===== src/rtl/count_run_ctrl.sv =====
// Run controller for a WIDTH-bit pin counter: takes a limit/prescale/mode config over a
// valid/ready handshake and sequences start, stop, prescaled stepping, wrap/one-shot and tc.
module count_run_ctrl #(
  parameter int WIDTH      = 4,
  parameter int PRESCALE_W = 8
) (
  input  logic                  p3B2,
  input  logic                  p3B3,
  input  logic                  cfg_valid,
  output logic                  cfg_ready,
  input  logic [WIDTH-1:0]      cfg_limit,
  input  logic [PRESCALE_W-1:0] cfg_prescale,
  input  logic                  cfg_oneshot,
  input  logic                  start,
  input  logic                  stop,
  output logic [WIDTH-1:0]      count,
  output logic                  tc,
  output logic                  busy,
  output logic                  done
);

  typedef enum logic [1:0] {
    IDLE = 2'd0,
    RUN  = 2'd1,
    DONE = 2'd2
  } state_t;

  state_t                state, state_n;
  logic [WIDTH-1:0]      count_n;
  logic                  tc_n;
  logic [PRESCALE_W-1:0] pre, pre_n;
  logic [WIDTH-1:0]      limit, limit_n;
  logic [PRESCALE_W-1:0] prescale, prescale_n;
  logic                  oneshot, oneshot_n;

  // NOTE: sequential state uses non-blocking assignments so every register samples
  // the pre-edge values computed by the combinational block, independent of ordering.
  always_ff @(posedge p3B2) begin
    if (!p3B3) begin
      state    <= IDLE;
      count    <= '0;
      tc       <= 1'b0;
      pre      <= '0;
      limit    <= '1;
      prescale <= '0;
      oneshot  <= 1'b0;
    end else begin
      state    <= state_n;
      count    <= count_n;
      tc       <= tc_n;
      pre      <= pre_n;
      limit    <= limit_n;
      prescale <= prescale_n;
      oneshot  <= oneshot_n;
    end
  end

  // NOTE: every output of this block is given a default first, so no path leaves a
  // signal unassigned and no latch is inferred.
  always_comb begin
    state_n    = state;
    count_n    = count;
    tc_n       = 1'b0;
    pre_n      = pre;
    limit_n    = limit;
    prescale_n = prescale;
    oneshot_n  = oneshot;

    unique case (state)
      RUN: begin
        if (stop) begin
          state_n = IDLE;
          pre_n   = '0;
        end else if (pre != prescale) begin
          pre_n = pre + 1'b1;
        end else begin
          pre_n = '0;
          if (count == limit) begin
            tc_n = 1'b1;
            if (oneshot) state_n = DONE;
            else         count_n = '0;
          end else begin
            count_n = count + 1'b1;
          end
        end
      end
      default: begin
        // Config wins over start; the counter only ever runs with settled parameters.
        if (cfg_valid) begin
          limit_n    = cfg_limit;
          prescale_n = cfg_prescale;
          oneshot_n  = cfg_oneshot;
          state_n    = IDLE;
          count_n    = '0;
          pre_n      = '0;
        end else if (start) begin
          state_n = RUN;
          count_n = '0;
          pre_n   = '0;
        end
      end
    endcase
  end

  assign cfg_ready = (state != RUN);
  assign busy      = (state == RUN);
  assign done      = (state == DONE);

endmodule


===== config.mk =====
export PLATFORM = ihp-sg13g2
export DESIGN_NAME = count_run_ctrl
export DESIGN_NICKNAME = d
export VERILOG_FILES = /design/src/rtl/count_run_ctrl.sv
export SDC_FILE = /design/constraint.sdc
export NUM_CORES = 1
export LEC_CHECK = 0
export ABC_AREA = 1
export BUFFER_PORTS_ARGS = -buffer_cell sg13g2_buf_4
export CORE_MARGIN = 20
export CORE_UTILIZATION = 56
export DETAILED_ROUTE_END_ITERATION = 12
export HOLD_SLACK_MARGIN = 0.15
export PLACE_DENSITY = 0.83
export SLEW_MARGIN = 20
export SYNTH_ARGS = -nofsm -noshare
export SYNTH_HDL_FRONTEND = slang
export SYNTH_SLANG_ARGS = --single-unit

===== constraint.sdc =====
create_clock -name p3B2 -period 1.1 [get_ports p3B2]
set_input_delay 0.22 -clock p3B2 [delete_from_list [all_inputs] [get_ports p3B2]]
set_output_delay 0.22 -clock p3B2 [all_outputs]
set_load 0.05 [all_outputs]

# Word-level counts from Yosys, hierarchy flattened
# Cells that the tools add are included.
# totals
register_bits	28
input_bits	18
out_inout_bits	8
word_cells	47
# classes
add_sub_neg	2
n_eq_ne	11
mux	20
bitwise_logic	2
reduce_logical	5
# ops
op	count
8-bit 2-to-1 mux	5
4-bit 2-to-1 mux	7
2-bit 2-to-1 mux	7
8-bit by 1-bit adder with 8-bit output (second input constant)	1
8-bit inequality test	1
4-bit AND reduction	2
3-bit by 2-bit inequality test with 1-bit output (second input constant)	2
3-bit inequality test (second input constant)	2
4-bit by 1-bit adder with 4-bit output (second input constant)	1
4-bit equality test	1
2-bit inequality test (second input constant)	2
4-bit OR reduction	1
3-bit nonzero test	1
2-bit by 1-bit equality test with 1-bit output (second input constant)	1
2-bit equality test (second input constant)	1
2-bit by 1-bit inequality test with 1-bit output (second input constant)	1
1-bit NOT	2
2-bit AND reduction	1
1-bit 2-to-1 mux	1

# Depth between registers and ports, before layout
# Gate-level depths: netlist (run 1).
# depth
word_depth	5
depth_mapped	9
depth_no_buf	9

# Least setup slack after synthesis (run 1)
# Ideal clock, no wire load.
# synth_path
path_type	register to register
startpoint	reg state[0]
endpoint	reg pre[6]
setup_ns	0.129
t_arrival_ns	1.131
required_ns	0.971
setup_slack_ns	-0.160
path_stages_with_launch	9
path_buffers	0
period_less_slack_ns	1.260
path_cell_list	dfrbpq_1 -> inv_4 -> nor2_2 -> inv_2 -> nor2_2 -> o21ai_1 -> nor2_2 -> inv_2 -> nor3_1
# synth_between
elab_chain_len	2
word_cells_on_any_way	3
classes_between	eq/ne (1); mux (1); reduce/logical (1)
# synth_lines
item	line_no	text
from (decl)	28	state_t state, state_n;
from (signal assigned)	48	state <= state_n;
2-bit by 1-bit equality test with 1-bit output (*)	n/a	
via busy	18	output logic busy,
3-bit nonzero test (no source line) / 8-bit 2-to-1 mux (equally long branches)	n/a	
to (signal assigned)	51	pre <= pre_n;
to (decl)	31	logic [PRESCALE_W-1:0] pre, pre_n;
# Mark *: on every way through the listed nets, which the timed path passes. The rest lies on a longest branch.
# A chain may end at the register's enable or synchronous reset.

# Worst setup path after layout (run 1)
# layout_path
startpoint	reg state[0]
endpoint	reg pre[7]
# layout_between
elab_chain_len	2
word_cells_on_any_way	3
classes_between	eq/ne (1); mux (1); reduce/logical (1)
# layout_lines
item	line_no	text
2-bit by 1-bit equality test with 1-bit output (*)	69	unique case (state)
3-bit nonzero test (no source line) / 8-bit 2-to-1 mux (equally long branches)	n/a	
# Mark *: on every way between the ends. The rest lies on a longest branch, timed or not.

==> summary.txt, run 1 <==
Outcome
  – Result of the run: finished clean

Timing
  – Final Hold Violating Endpoints: 0
  – Number of max-slew violations in the final report: 0
  – Normalized max-slew margin: 92.0%
  – Number of max-fanout violations in the final report: 0
  – Final worst path period need: about 1.1 ns
  – Worst setup slack after layout: 0.00427 ns
  – Max Clk Rate: 913 MHz
  – Number of failing setup endpoints in the final timing report: 0
  – Unrepaired setup endpoints after global routing: yes
  – Final-layout worst hold slack: 0.171 ns
  – Transition time at the pin with the least slew margin: around 0.20 ns
  – Period utilization: 99.6%
  – Clock skew after layout: 0.00330 ns

Floorplan
  – Die height: 110 µm
  – Number of top-level design ports: 26
  – Die Outline Area: around 0.012 mm²
  – Row count: 17
  – X dimension of the die: roughly 110 µm
  – Initial Utilization: roughly three fifths
  – Total number of tap cells: 0
  – Placeable core area: 0.00444 mm²

Route
  – Total number of vias: 1333
  – DRC violation count after routing: 0
  – Router iterations before antenna repair: 4
  – Total wire length after detailed routing: 4850 µm
  – Average wire length per cell after detail routing: 18.1 µm
  – Detailed Route Iter0 Violations: 73
  – Vias per Instance: 4.97
  – Remaining number of nets flagged by the antenna check after routing: 0

Global routing
  – Remaining global-route overflow: 0
  – Antenna violations before repair: 0
  – GRT Util Overall: 5.50%
  – First-pass GRT wire length: 7580 µm
  – Vias in the first global route: 1322
  – Pin count of the biggest net entering global routing: 9

CTS
  – Cell chosen for the clock root: sg13g2_buf_2
  – CTS tree: done
  – Maximum level of the CTS H-tree: 2
  – Sink Count: 28
  – Clock transition at the registers of the reported paths: 0.08 ns
  – TritonCTS Buffers: 5
  – Worst-skew pair later-pin latency: 0.20 ns
  – Max Buffers Root-to-Sink: 2

Job
  – # Max-Cap Violations: 0

Cells and area
  – Fraction of final layout cells with drive strength greater than 1: 25.0%
  – Number of filler instances in the final layout: 195
  – Total number of nets in the final design: 285
  – Post-layout util: 81.3%
  – Number of inserted diodes: 0
  – Synthesis-to-finish area growth: 33.0%

Logic synthesis
  – Mapped Area: 0.00271 mm²
  – Unique masters post-synth: 21
  – Leading cell types by total area after synthesis: sg13g2_dfrbpq_1 (51%), sg13g2_nand2_1 (7.2%), sg13g2_xnor2_1 (7.0%)
  – Synth Warn #: 1
  – Post-synth top area cell: sg13g2_dfrbpq_1
  – Share of synthesized area occupied by flip-flops and latches: between 50% and 60%
  – Synthesized instance count: about 180
  – Post-synthesis average cell area: 14.9 µm²
  – Share of the synthesized area in the top cell type: 50.5%
  – Post-synthesis sequential element count: 28

Setup path
  – Critical path, cell by cell: inv_4 -> nor2_2 -> nor3_2 -> nor2_2 -> buf_1 -> nor2_2 -> buf_1 -> o21ai_1 -> nor2b_1
  – Most frequent CP cell: sg13g2_nor2_2
  – Delay of the slowest cell on the worst path: between 0.2 and 0.25 ns
  – Kind of cell adding the most delay to the critical path: simple AND/OR/NAND/NOR gates
  – Required time of the critical path: 1.19 ns
  – Crit path capture type: flip-flop
  – Startpoint-to-endpoint class of the critical path: flip-flop to flip-flop
  – Crit path buf inv count: 3
  – Endpoint arrival time on the critical path: 1.18 ns
  – Sort of element at the start of the critical path: flip-flop
  – Maximum fanout along the worst path: 4
  – Worst-path cell with the longest stage delay: sg13g2_dfrbpq_2

Min path
  – Worst min path class: input pin to flip-flop

Place
  – HPWL after DPL: between 3000 and 4000 µm
  – Placement-stage worst setup slack: -0.0606 ns
  – Number of buffer cells added on primary ports: 25
  – Routability congestion estimate: 0.502

Power and ir drop
  – Worst ir drop on vdd: 7270 µV
  – Static Leakage: between 70 and 80 nW
  – Ratio of total power to cell area: 634 mW/mm²
==> cell families after synthesis <==
kind of cell | synth area share (%)
buffers and inverters | 7.02
AO/OA/AOI/OAI | 11.4
flip-flops | 50.5
XOR/XNOR | 8.02
other | 0.267
AND/OR/NAND/NOR | 22.8
==> power breakdown <==
part / internal, W / total [W] / switching [W]
sequential: 0.00146 / 0.00150 / 0.0000430
clock: 0.000122 / 0.000322 / 0.000200
combinational: 0.000198 / 0.000464 / 0.000266
==> per-layer routing <==
| metal | wire (µm) | track usage, % | vias up |
|---|---|---|---|
| Metal2 | 2670 | 13.9 | 568 |
| Metal3 | 2060 | 8.75 | 22 |
| Metal1 | - | - | 743 |
| Metal4 | 118 | 0 | 0 |
| Metal5 | 0 | 0 | - |
==> cell usage after synthesis <==
master           number
sg13g2_nand2b_2       1
sg13g2_a21oi_1       19
sg13g2_o21ai_1       15
sg13g2_nor3_2         1
sg13g2_buf_1          4
sg13g2_xnor2_1       13
sg13g2_dfrbpq_1      28
sg13g2_nor2b_1        6
sg13g2_nor2_1        13
sg13g2_and3_1         1
sg13g2_inv_2          2
sg13g2_xor2_1         2
sg13g2_nand2_2        2
sg13g2_nand3_1       11
sg13g2_tiehi          1
sg13g2_nand2_1       27
sg13g2_inv_4          2
sg13g2_inv_1         23
sg13g2_and2_1         1
sg13g2_nor3_1         5
sg13g2_nor2_2         5
==> worst paths after layout <==
kind | start | to | slack [ns] | cells past startpoint
setup / recovery | state[0] | pre[7] | 0.004 | 9
hold reg to reg | pre[4] | pre[4] | 0.33 | 2
hold / removal | cfg_prescale[1] | prescale[1] | 0.17 | 3
setup reg to reg | state[0] | pre[7] | 0.004 | 9
==> layout make-up <==
type	instances	area, µm²	share of cell area [%]
flip-flops and latches	28	1390	38.6
tie cells	28	203	5.63
clock buffers	8	67.1	1.86
repair buffers	55	586	16.2
multi-input cells	122	1200	33.1
inverters	27	165	4.58
==> what timing repair did <==
item / CTS / global route
setup buffers: 0 / 19
gates resized for setup: 4 / 13
hold buffers: 0 / 0
pin swaps: 0 / 8
endpoints found under the setup margin: 5 / 9
hold endpoints to repair: 0 / 0
==> sequential cells by signal (all words and copies together), names as in the netlist <==
| signal | flops |
|---|---|
| tc | 1 |
| oneshot | 1 |
| prescale | 8 |
| state | 2 |
| pre | 8 |
| count | 4 |
| limit | 4 |
==> cell usage in the layout (no fill, tap or decap), types with 3 or more instances in the layout <==
cell type         n
sg13g2_a21oi_1   17
sg13g2_buf_1     30
sg13g2_buf_2      8
sg13g2_buf_4     25
sg13g2_dfrbpq_1  17
sg13g2_dfrbpq_2  11
sg13g2_inv_1     23
sg13g2_inv_4      3
sg13g2_nand2_1   24
sg13g2_nand2_2    5
sg13g2_nand3_1   11
sg13g2_nor2_1    11
sg13g2_nor2_2     7
sg13g2_nor2b_1    6
sg13g2_nor3_2     4
sg13g2_o21ai_1   15
sg13g2_tiehi     28
sg13g2_xnor2_1   13
==> tightest hold or removal path: stages <==
cell and delay [ns]:
sg13g2_buf_4 0.06, sg13g2_inv_1 0.03, sg13g2_a21oi_1 0.05
==> metrics by stage <==
step	total power (W)	std cells	TNS, ns	instance area [µm²]
after floorplan	0.00179	209	-0.390	2920
after global placement	0.00192	241	-0.0210	3340
after detailed placement	0.00193	241	-0.175	3340
after CTS	0.00224	249	0	3420
after global routing	0.00238	268	-0.289	3610
final	0.00229	268	0	3610
Power figures use the tool's default switching activity.
==> run 2: changes to the inputs <==
--- a/config.mk
+++ b/config.mk
@@ -8,10 +8,11 @@
 export ABC_AREA = 1
 export BUFFER_PORTS_ARGS = -buffer_cell sg13g2_buf_4
 export CORE_MARGIN = 20
-export CORE_UTILIZATION = 56
+export CORE_UTILIZATION = 45
 export DETAILED_ROUTE_END_ITERATION = 12
 export HOLD_SLACK_MARGIN = 0.15
-export PLACE_DENSITY = 0.83
+export PLACE_DENSITY = 0.69
+export SKIP_CTS_REPAIR_TIMING = 1
 export SLEW_MARGIN = 20
 export SYNTH_ARGS = -nofsm -noshare
 export SYNTH_HDL_FRONTEND = slang
==> summary.txt, run 2 (same netlist as run 1, synthesis figures left out) <==
Floorplan
  – Row count: 19 (+2)
  – Die Outline Area: 0.0138 mm² (+15%)
  – X dimension of the die: 118 µm (+7.3%)
  – Initial Utilization: 48.9% (-12 points)
  – Placeable core area: 0.00555 mm² (+25%)
  – Number of top-level design ports: 26 (unchanged)
  – Total number of tap cells: 0 (unchanged)
  – Die height: 118 µm (+7.3%)

Setup path
  – Endpoint arrival time on the critical path: 1.19 ns (about the same)
  – Delay of the slowest cell on the worst path: 0.21 ns (about the same)
  – Sort of element at the start of the critical path: flip-flop
  – Maximum fanout along the worst path: 4 (unchanged)
  – Critical path, cell by cell: inv_4 -> nor2_2 -> nor3_2 -> inv_4 -> nand3_1 -> nand2b_2 -> nor2_2 -> o21ai_1 -> nor2b_1
  – Worst-path cell with the longest stage delay: sg13g2_dfrbpq_2
  – Crit path capture type: flip-flop
  – Startpoint-to-endpoint class of the critical path: flip-flop to flip-flop
  – Required time of the critical path: 1.17 ns (-0.02 ns)
  – Number of cells on the worst reg-to-reg path: 9 (unchanged)

Place
  – HPWL after DPL: 4050 µm (+7.2%)
  – Cell area after placement: 0.00337 mm² (+1.0%)
  – Number of buffer cells added on primary ports: 25 (unchanged)
  – Routability congestion estimate: 0.498 (-0.74%)
  – Number of cells after detailed placement: 244 (+1.2%)

Route
  – Average wire length per cell after detail routing: 19.4 µm (+7.4%)
  – Total wire length after detailed routing: 5090 µm (+5.0%)
  – Router iterations before antenna repair: 4 (unchanged)
  – Detailed Route Iter0 Violations: 66 (-9.6%)
  – Total number of vias: 1321 (-0.90%)
  – Remaining number of nets flagged by the antenna check after routing: 0 (unchanged)
  – Vias per Instance: 5.04 (+1.4%)
  – DRC violation count after routing: 0 (unchanged)

Global routing
  – Antenna violations before repair: 0 (unchanged)
  – Pin count of the biggest net entering global routing: 9 (unchanged)
  – Vias in the first global route: 1338 (+1.2%)
  – Highest-utilization routing layer at the global route stage: Metal2
  – GR Layer Usage Metal2: 14.0% (+0.071 points)
  – Remaining global-route overflow: 0 (unchanged)
  – First-pass GRT wire length: 8120 µm (+7.1%)
  – Metal3 usage in global routing: 7.94% (-0.81 points)
  – GRT Util Overall: 5.28% (-0.22 points)
  – Metal4 track demand over resource in global routing: 0% (unchanged)

Power and ir drop
  – Switching share of power: 21.7% (-0.55 points)
  – Worst ir drop on vdd: 4130 µV (-43%)
  – Switching power of the nets: 0.000520 W (+2.2%)
  – Clock power share: 17.3% (+3.2 points)
  – Ratio of total power to cell area: 660 mW/mm² (+4.1%)
  – Logic gate share of total power: 19.6% (-0.7 points)
  – Internal Dissipation: 0.00188 W (+5.5%)
  – Static Leakage: 136 nW (+85%)
  – Power share of the sequential group: 63.2% (-2.5 points)

Cells and area
  – Final non-filler cell area: 0.00363 mm² (+0.70%)
  – Post-layout util: 65.5% (-16 points)
  – Total number of nets in the final design: 279 (-2.1%)
  – Fraction of final layout cells with drive strength greater than 1: 26.3% (+1.3 points)
  – Commonest non-fill, non-tap cells in the layout: sg13g2_buf_4 (29), sg13g2_tiehi (28), sg13g2_nand2_1 (25), sg13g2_buf_1 (25), sg13g2_inv_1 (23)
  – Synthesis-to-finish area growth: 33.9%
  – Most common cell after layout, fill and taps aside: sg13g2_buf_4
  – Number of inserted diodes: 0 (unchanged)
  – Non-filler instance count after layout: 262 (-2.2%)
  – Largest registers: pre (8), prescale (8)

CTS
  – CTS tree: done
  – Maximum level of the CTS H-tree: 2 (unchanged)
  – Clock transition at the registers of the reported paths: 0.05 ns (-0.03 ns)
  – Worst-skew pair later-pin latency: 0.20 ns (about the same)
  – Cell chosen for the clock root: sg13g2_buf_4
  – Max Buffers Root-to-Sink: 2 (unchanged)
  – Sink Count: 28 (unchanged)
  – TritonCTS Buffers: 5 (unchanged)

Timing
  – Period utilization: 101% (+1.8 points)
  – Transition time at the pin with the least slew margin: 0.206 ns (+0.00611 ns)
  – Worst setup slack after layout: -0.0155 ns (-0.0197 ns)
  – Unrepaired setup endpoints after global routing: yes
  – Normalized max-slew margin: 91.8% (-0.24 points)
  – Max Clk Rate: 896 MHz (-1.8%)
  – Number of max-slew violations in the final report: 0 (unchanged)
  – Number of max-fanout violations in the final report: 0 (unchanged)
  – Final Hold Violating Endpoints: 0 (unchanged)
  – Clock skew after layout: 0.00446 ns (+0.00116 ns)
  – Number of failing setup endpoints in the final timing report: 1 (+1)
  – Final worst path period need: 1.12 ns (+0.0197 ns)

Min path
  – Worst min path class: input pin to flip-flop
  – Worst hold path stage count: 3 (unchanged)

Job
  – # Max-Cap Violations: 0 (unchanged)

Outcome
  – Violated checks: setup timing
  – Result of the run: finished, violations left
[run 2: changes by cell type in the layout (fill, tap and decap cells not counted), sizes merged]
cell  change
buf       -6
[run 2: final timing paths]
path	start	slack, ns	endpoint
setup reg to reg	state[0]	-0.02	pre[7]
hold / removal	cfg_oneshot	0.18	oneshot
setup / recovery	state[0]	-0.02	pre[7]
hold reg to reg	limit[0]	0.32	limit[0]
[run 2: cell type report]
cell class / count / area (µm²)
fillers: 314 / 1920
repair buffers: 49 / 579
clock buffers: 8 / 94.3
multi-input cells: 122 / 1200
inverters: 27 / 165
tie cells: 28 / 203
flip-flops and latches: 28 / 1400
[run 2: layer usage]
metal,vias to the layer above,wire length (µm),share of wire [%]
Metal2,564,2850,56
Metal5,-,0,0
Metal3,28,2100,41
Metal1,729,-,-
Metal4,0,139,2.7
[run 2: worst max-delay path: cells and delay by family, from the launching register on]
family / cells / cell delay (ns)
buffers and inverters: 2 / 0.07
AO/OA/AOI/OAI: 1 / 0.08
flip-flops: 1 / 0.21
AND/OR/NAND/NOR: 6 / 0.63
[run 2: power groups by stage]
| stage | clock network, W | logic (W) | registers [W] |
|---|---|---|---|
| floorplan | 0 | 0.000247 | 0.00155 |
| global placement | 0 | 0.000402 | 0.00153 |
| detailed placement | 0 | 0.000415 | 0.00153 |
| CTS | 0.000429 | 0.000417 | 0.00151 |
| global route | 0.000469 | 0.000513 | 0.00152 |
| finish | 0.000414 | 0.000469 | 0.00151 |
[run 2: per-stage QoR]
stage	total power [W]	hold WS, ns	setup TNS, ns	worst slack [ns]
CTS	0.00236	0.172	-0.217	-0.0818
finish	0.00240	0.178	-0.0155	-0.0155
floorplan	0.00179	0.284	-0.390	-0.0748
global route	0.00250	0.170	-0.507	-0.0924
global placement	0.00193	0.301	-0.0940	-0.0399
detailed placement	0.00195	0.303	-0.157	-0.0676
==> run 3: changes to the inputs <==
==> constraint.sdc (replaced) <==
create_clock -name p3B2 -period 1.1 [get_ports p3B2]
set_input_delay 0.165 -clock p3B2 [delete_from_list [all_inputs] [get_ports p3B2]]
set_output_delay 0.165 -clock p3B2 [all_outputs]
set_load 0.05 [all_outputs]
==> summary.txt, run 3 (same netlist as run 1, synthesis figures left out) <==
CTS
  – Clock transition at the registers of the reported paths: 0.05 ns (about the same)
  – Cell chosen for the clock root: sg13g2_buf_4
  – TritonCTS Buffers: 5 (unchanged)
  – Worst-skew pair later-pin latency: 0.20 ns (about the same)
  – Maximum level of the CTS H-tree: 2 (unchanged)
  – Sink Count: 28 (unchanged)
  – Max Buffers Root-to-Sink: 2 (unchanged)
  – CTS tree: done

Route
  – Total number of vias: 1349 (+2.1%)
  – Remaining number of nets flagged by the antenna check after routing: 0 (unchanged)
  – Average wire length per cell after detail routing: 18.0 µm (-7.6%)
  – Router iterations before antenna repair: 4 (unchanged)
  – Vias per Instance: 4.89 (-3.1%)
  – Detailed Route Iter0 Violations: 52 (-21%)
  – Total wire length after detailed routing: 4960 µm (-2.6%)
  – DRC violation count after routing: 0 (unchanged)

Cells and area
  – Largest registers: pre (8), prescale (8)
  – Total number of nets in the final design: 293 (+5.0%)
  – Fraction of final layout cells with drive strength greater than 1: 26.4% (+0.11 points)
  – Post-layout util: 68.2% (+2.7 points)
  – Most common cell after layout, fill and taps aside: sg13g2_buf_4
  – Synthesis-to-finish area growth: 39.5%
  – Commonest non-fill, non-tap cells in the layout: sg13g2_buf_4 (31), sg13g2_buf_1 (28), sg13g2_tiehi (28)
  – Number of inserted diodes: 0 (unchanged)
  – Non-filler instance count after layout: 276 (+5.3%)
  – Final non-filler cell area: 0.00379 mm² (+4.2%)

Global routing
  – Pin count of the biggest net entering global routing: 9 (unchanged)
  – Remaining global-route overflow: 0 (unchanged)
  – GRT Util Overall: 4.83% (-0.45 points)
  – Antenna violations before repair: 0 (unchanged)
  – Vias in the first global route: 1241 (-7.2%)
  – First-pass GRT wire length: 7390 µm (-9.0%)

Timing
  – Final Hold Violating Endpoints: 0 (unchanged)
  – Number of max-slew violations in the final report: 0 (unchanged)
  – Setup total negative slack: 0 ns (+0.0155 ns)
  – Normalized max-slew margin: 91.4% (-0.38 points)
  – Max Clk Rate: 917 MHz (+2.3%)
  – Clock skew after layout: 0.00207 ns (-0.00239 ns)
  – Number of failing setup endpoints in the final timing report: 0 (-1)
  – Final-layout worst hold slack: 0.177 ns (-0.000809 ns)
  – Unrepaired setup endpoints after global routing: yes
  – Transition time at the pin with the least slew margin: 0.215 ns (+0.00956 ns)
  – Period utilization: 99.1% (-2.3 points)
  – Final worst path period need: 1.09 ns (-0.0250 ns)
  – Number of max-fanout violations in the final report: 0 (unchanged)

Setup path
  – Delay of the slowest cell on the worst path: 0.21 ns (about the same)
  – Worst-path cell with the longest stage delay: sg13g2_dfrbpq_2
  – Maximum fanout along the worst path: 4 (unchanged)
  – Kind of cell adding the most delay to the critical path: simple AND/OR/NAND/NOR gates
  – Startpoint-to-endpoint class of the critical path: flip-flop to flip-flop
  – Critical path, cell by cell: buf_1 -> nand3_1 -> nor2b_1 -> nand3_1 -> nand2b_2 -> nor2_2 -> nand2_1 -> nor2b_1
  – Crit path capture type: flip-flop
  – Register-to-register setup slack: 0.009 ns (+0.02 ns)
  – Required time of the critical path: 1.19 ns (+0.02 ns)
  – Crit path buf inv count: 1 (-1)
  – Endpoint arrival time on the critical path: 1.18 ns (about the same)
  – Sort of element at the start of the critical path: flip-flop

Power and ir drop
  – Ratio of total power to cell area: 634 mW/mm² (-4.0%)
  – Static Leakage: 133 nW (-2.4%)
  – Worst ir drop on vdd: 5060 µV (+23%)

Outcome
  – Result of the run: finished clean

Place
  – Number of buffer cells added on primary ports: 25 (unchanged)
  – Number of cells after detailed placement: 244 (unchanged)
  – HPWL after DPL: 3780 µm (-6.6%)
  – Cell area after placement: 0.00336 mm² (-0.43%)
  – Routability congestion estimate: 0.498 (about the same)

Min path
  – Worst min path class: input pin to flip-flop

Floorplan
  – X dimension of the die: 118 µm (unchanged)
  – Die height: 118 µm (unchanged)
  – Row count: 19 (unchanged)
  – Initial Utilization: 48.9% (unchanged)
  – Number of top-level design ports: 26 (unchanged)
  – Placeable core area: 0.00555 mm² (unchanged)
  – Total number of tap cells: 0 (unchanged)
  – Die Outline Area: 0.0138 mm² (unchanged)

Job
  – # Max-Cap Violations: 0 (unchanged)
## run 3: layer usage
metal	GRT usage, %	wire, µm	up-vias
Metal5	0	3	-
Metal4	0	158	2
Metal3	7.76	2110	33
Metal2	12.1	2690	556
Metal1	-	-	758
## run 3: power breakdown
| part | switching [W] | total, W | internal (W) |
|---|---|---|---|
| sequential | 0.0000446 | 0.00152 | 0.00147 |
| combinational | 0.000260 | 0.000472 | 0.000211 |
| clock | 0.000210 | 0.000408 | 0.000199 |
## run 3: layout make-up
cell class,instances,area (µm²)
fill,288,1760
clock buffer,8,94.3
tie,28,203
inverter,27,165
timing repair buffer,63,740
sequential,28,1400
multi-input combinational,122,1180
## run 3: stage by stage
step / setup WS [ns] / total power (W)
global route: -0.0619 / 0.00250
floorplan: -0.0748 / 0.00179
global placement: 0.0255 / 0.00193
finish: 0.00949 / 0.00240
detailed placement: -0.0486 / 0.00194
CTS: -0.0644 / 0.00235
## run 3: final timing paths
check          startpoint        to  cells after the start
min reg2reg        pre[5]    pre[5]                      2
max                pre[0]    pre[7]                      8
max reg2reg        pre[0]    pre[7]                      8
min          cfg_limit[0]  limit[0]                      3
## run 3: worst reg2reg max path, stage delays in order, from the launching register on
cell,delay (ns)
sg13g2_dfrbpq_2,0.21
sg13g2_buf_1,0.09
sg13g2_nand3_1,0.09
sg13g2_nor2b_1,0.10
sg13g2_nand3_1,0.12
sg13g2_nand2b_2,0.14
sg13g2_nor2_2,0.08
sg13g2_nand2_1,0.07
sg13g2_nor2b_1,0.08
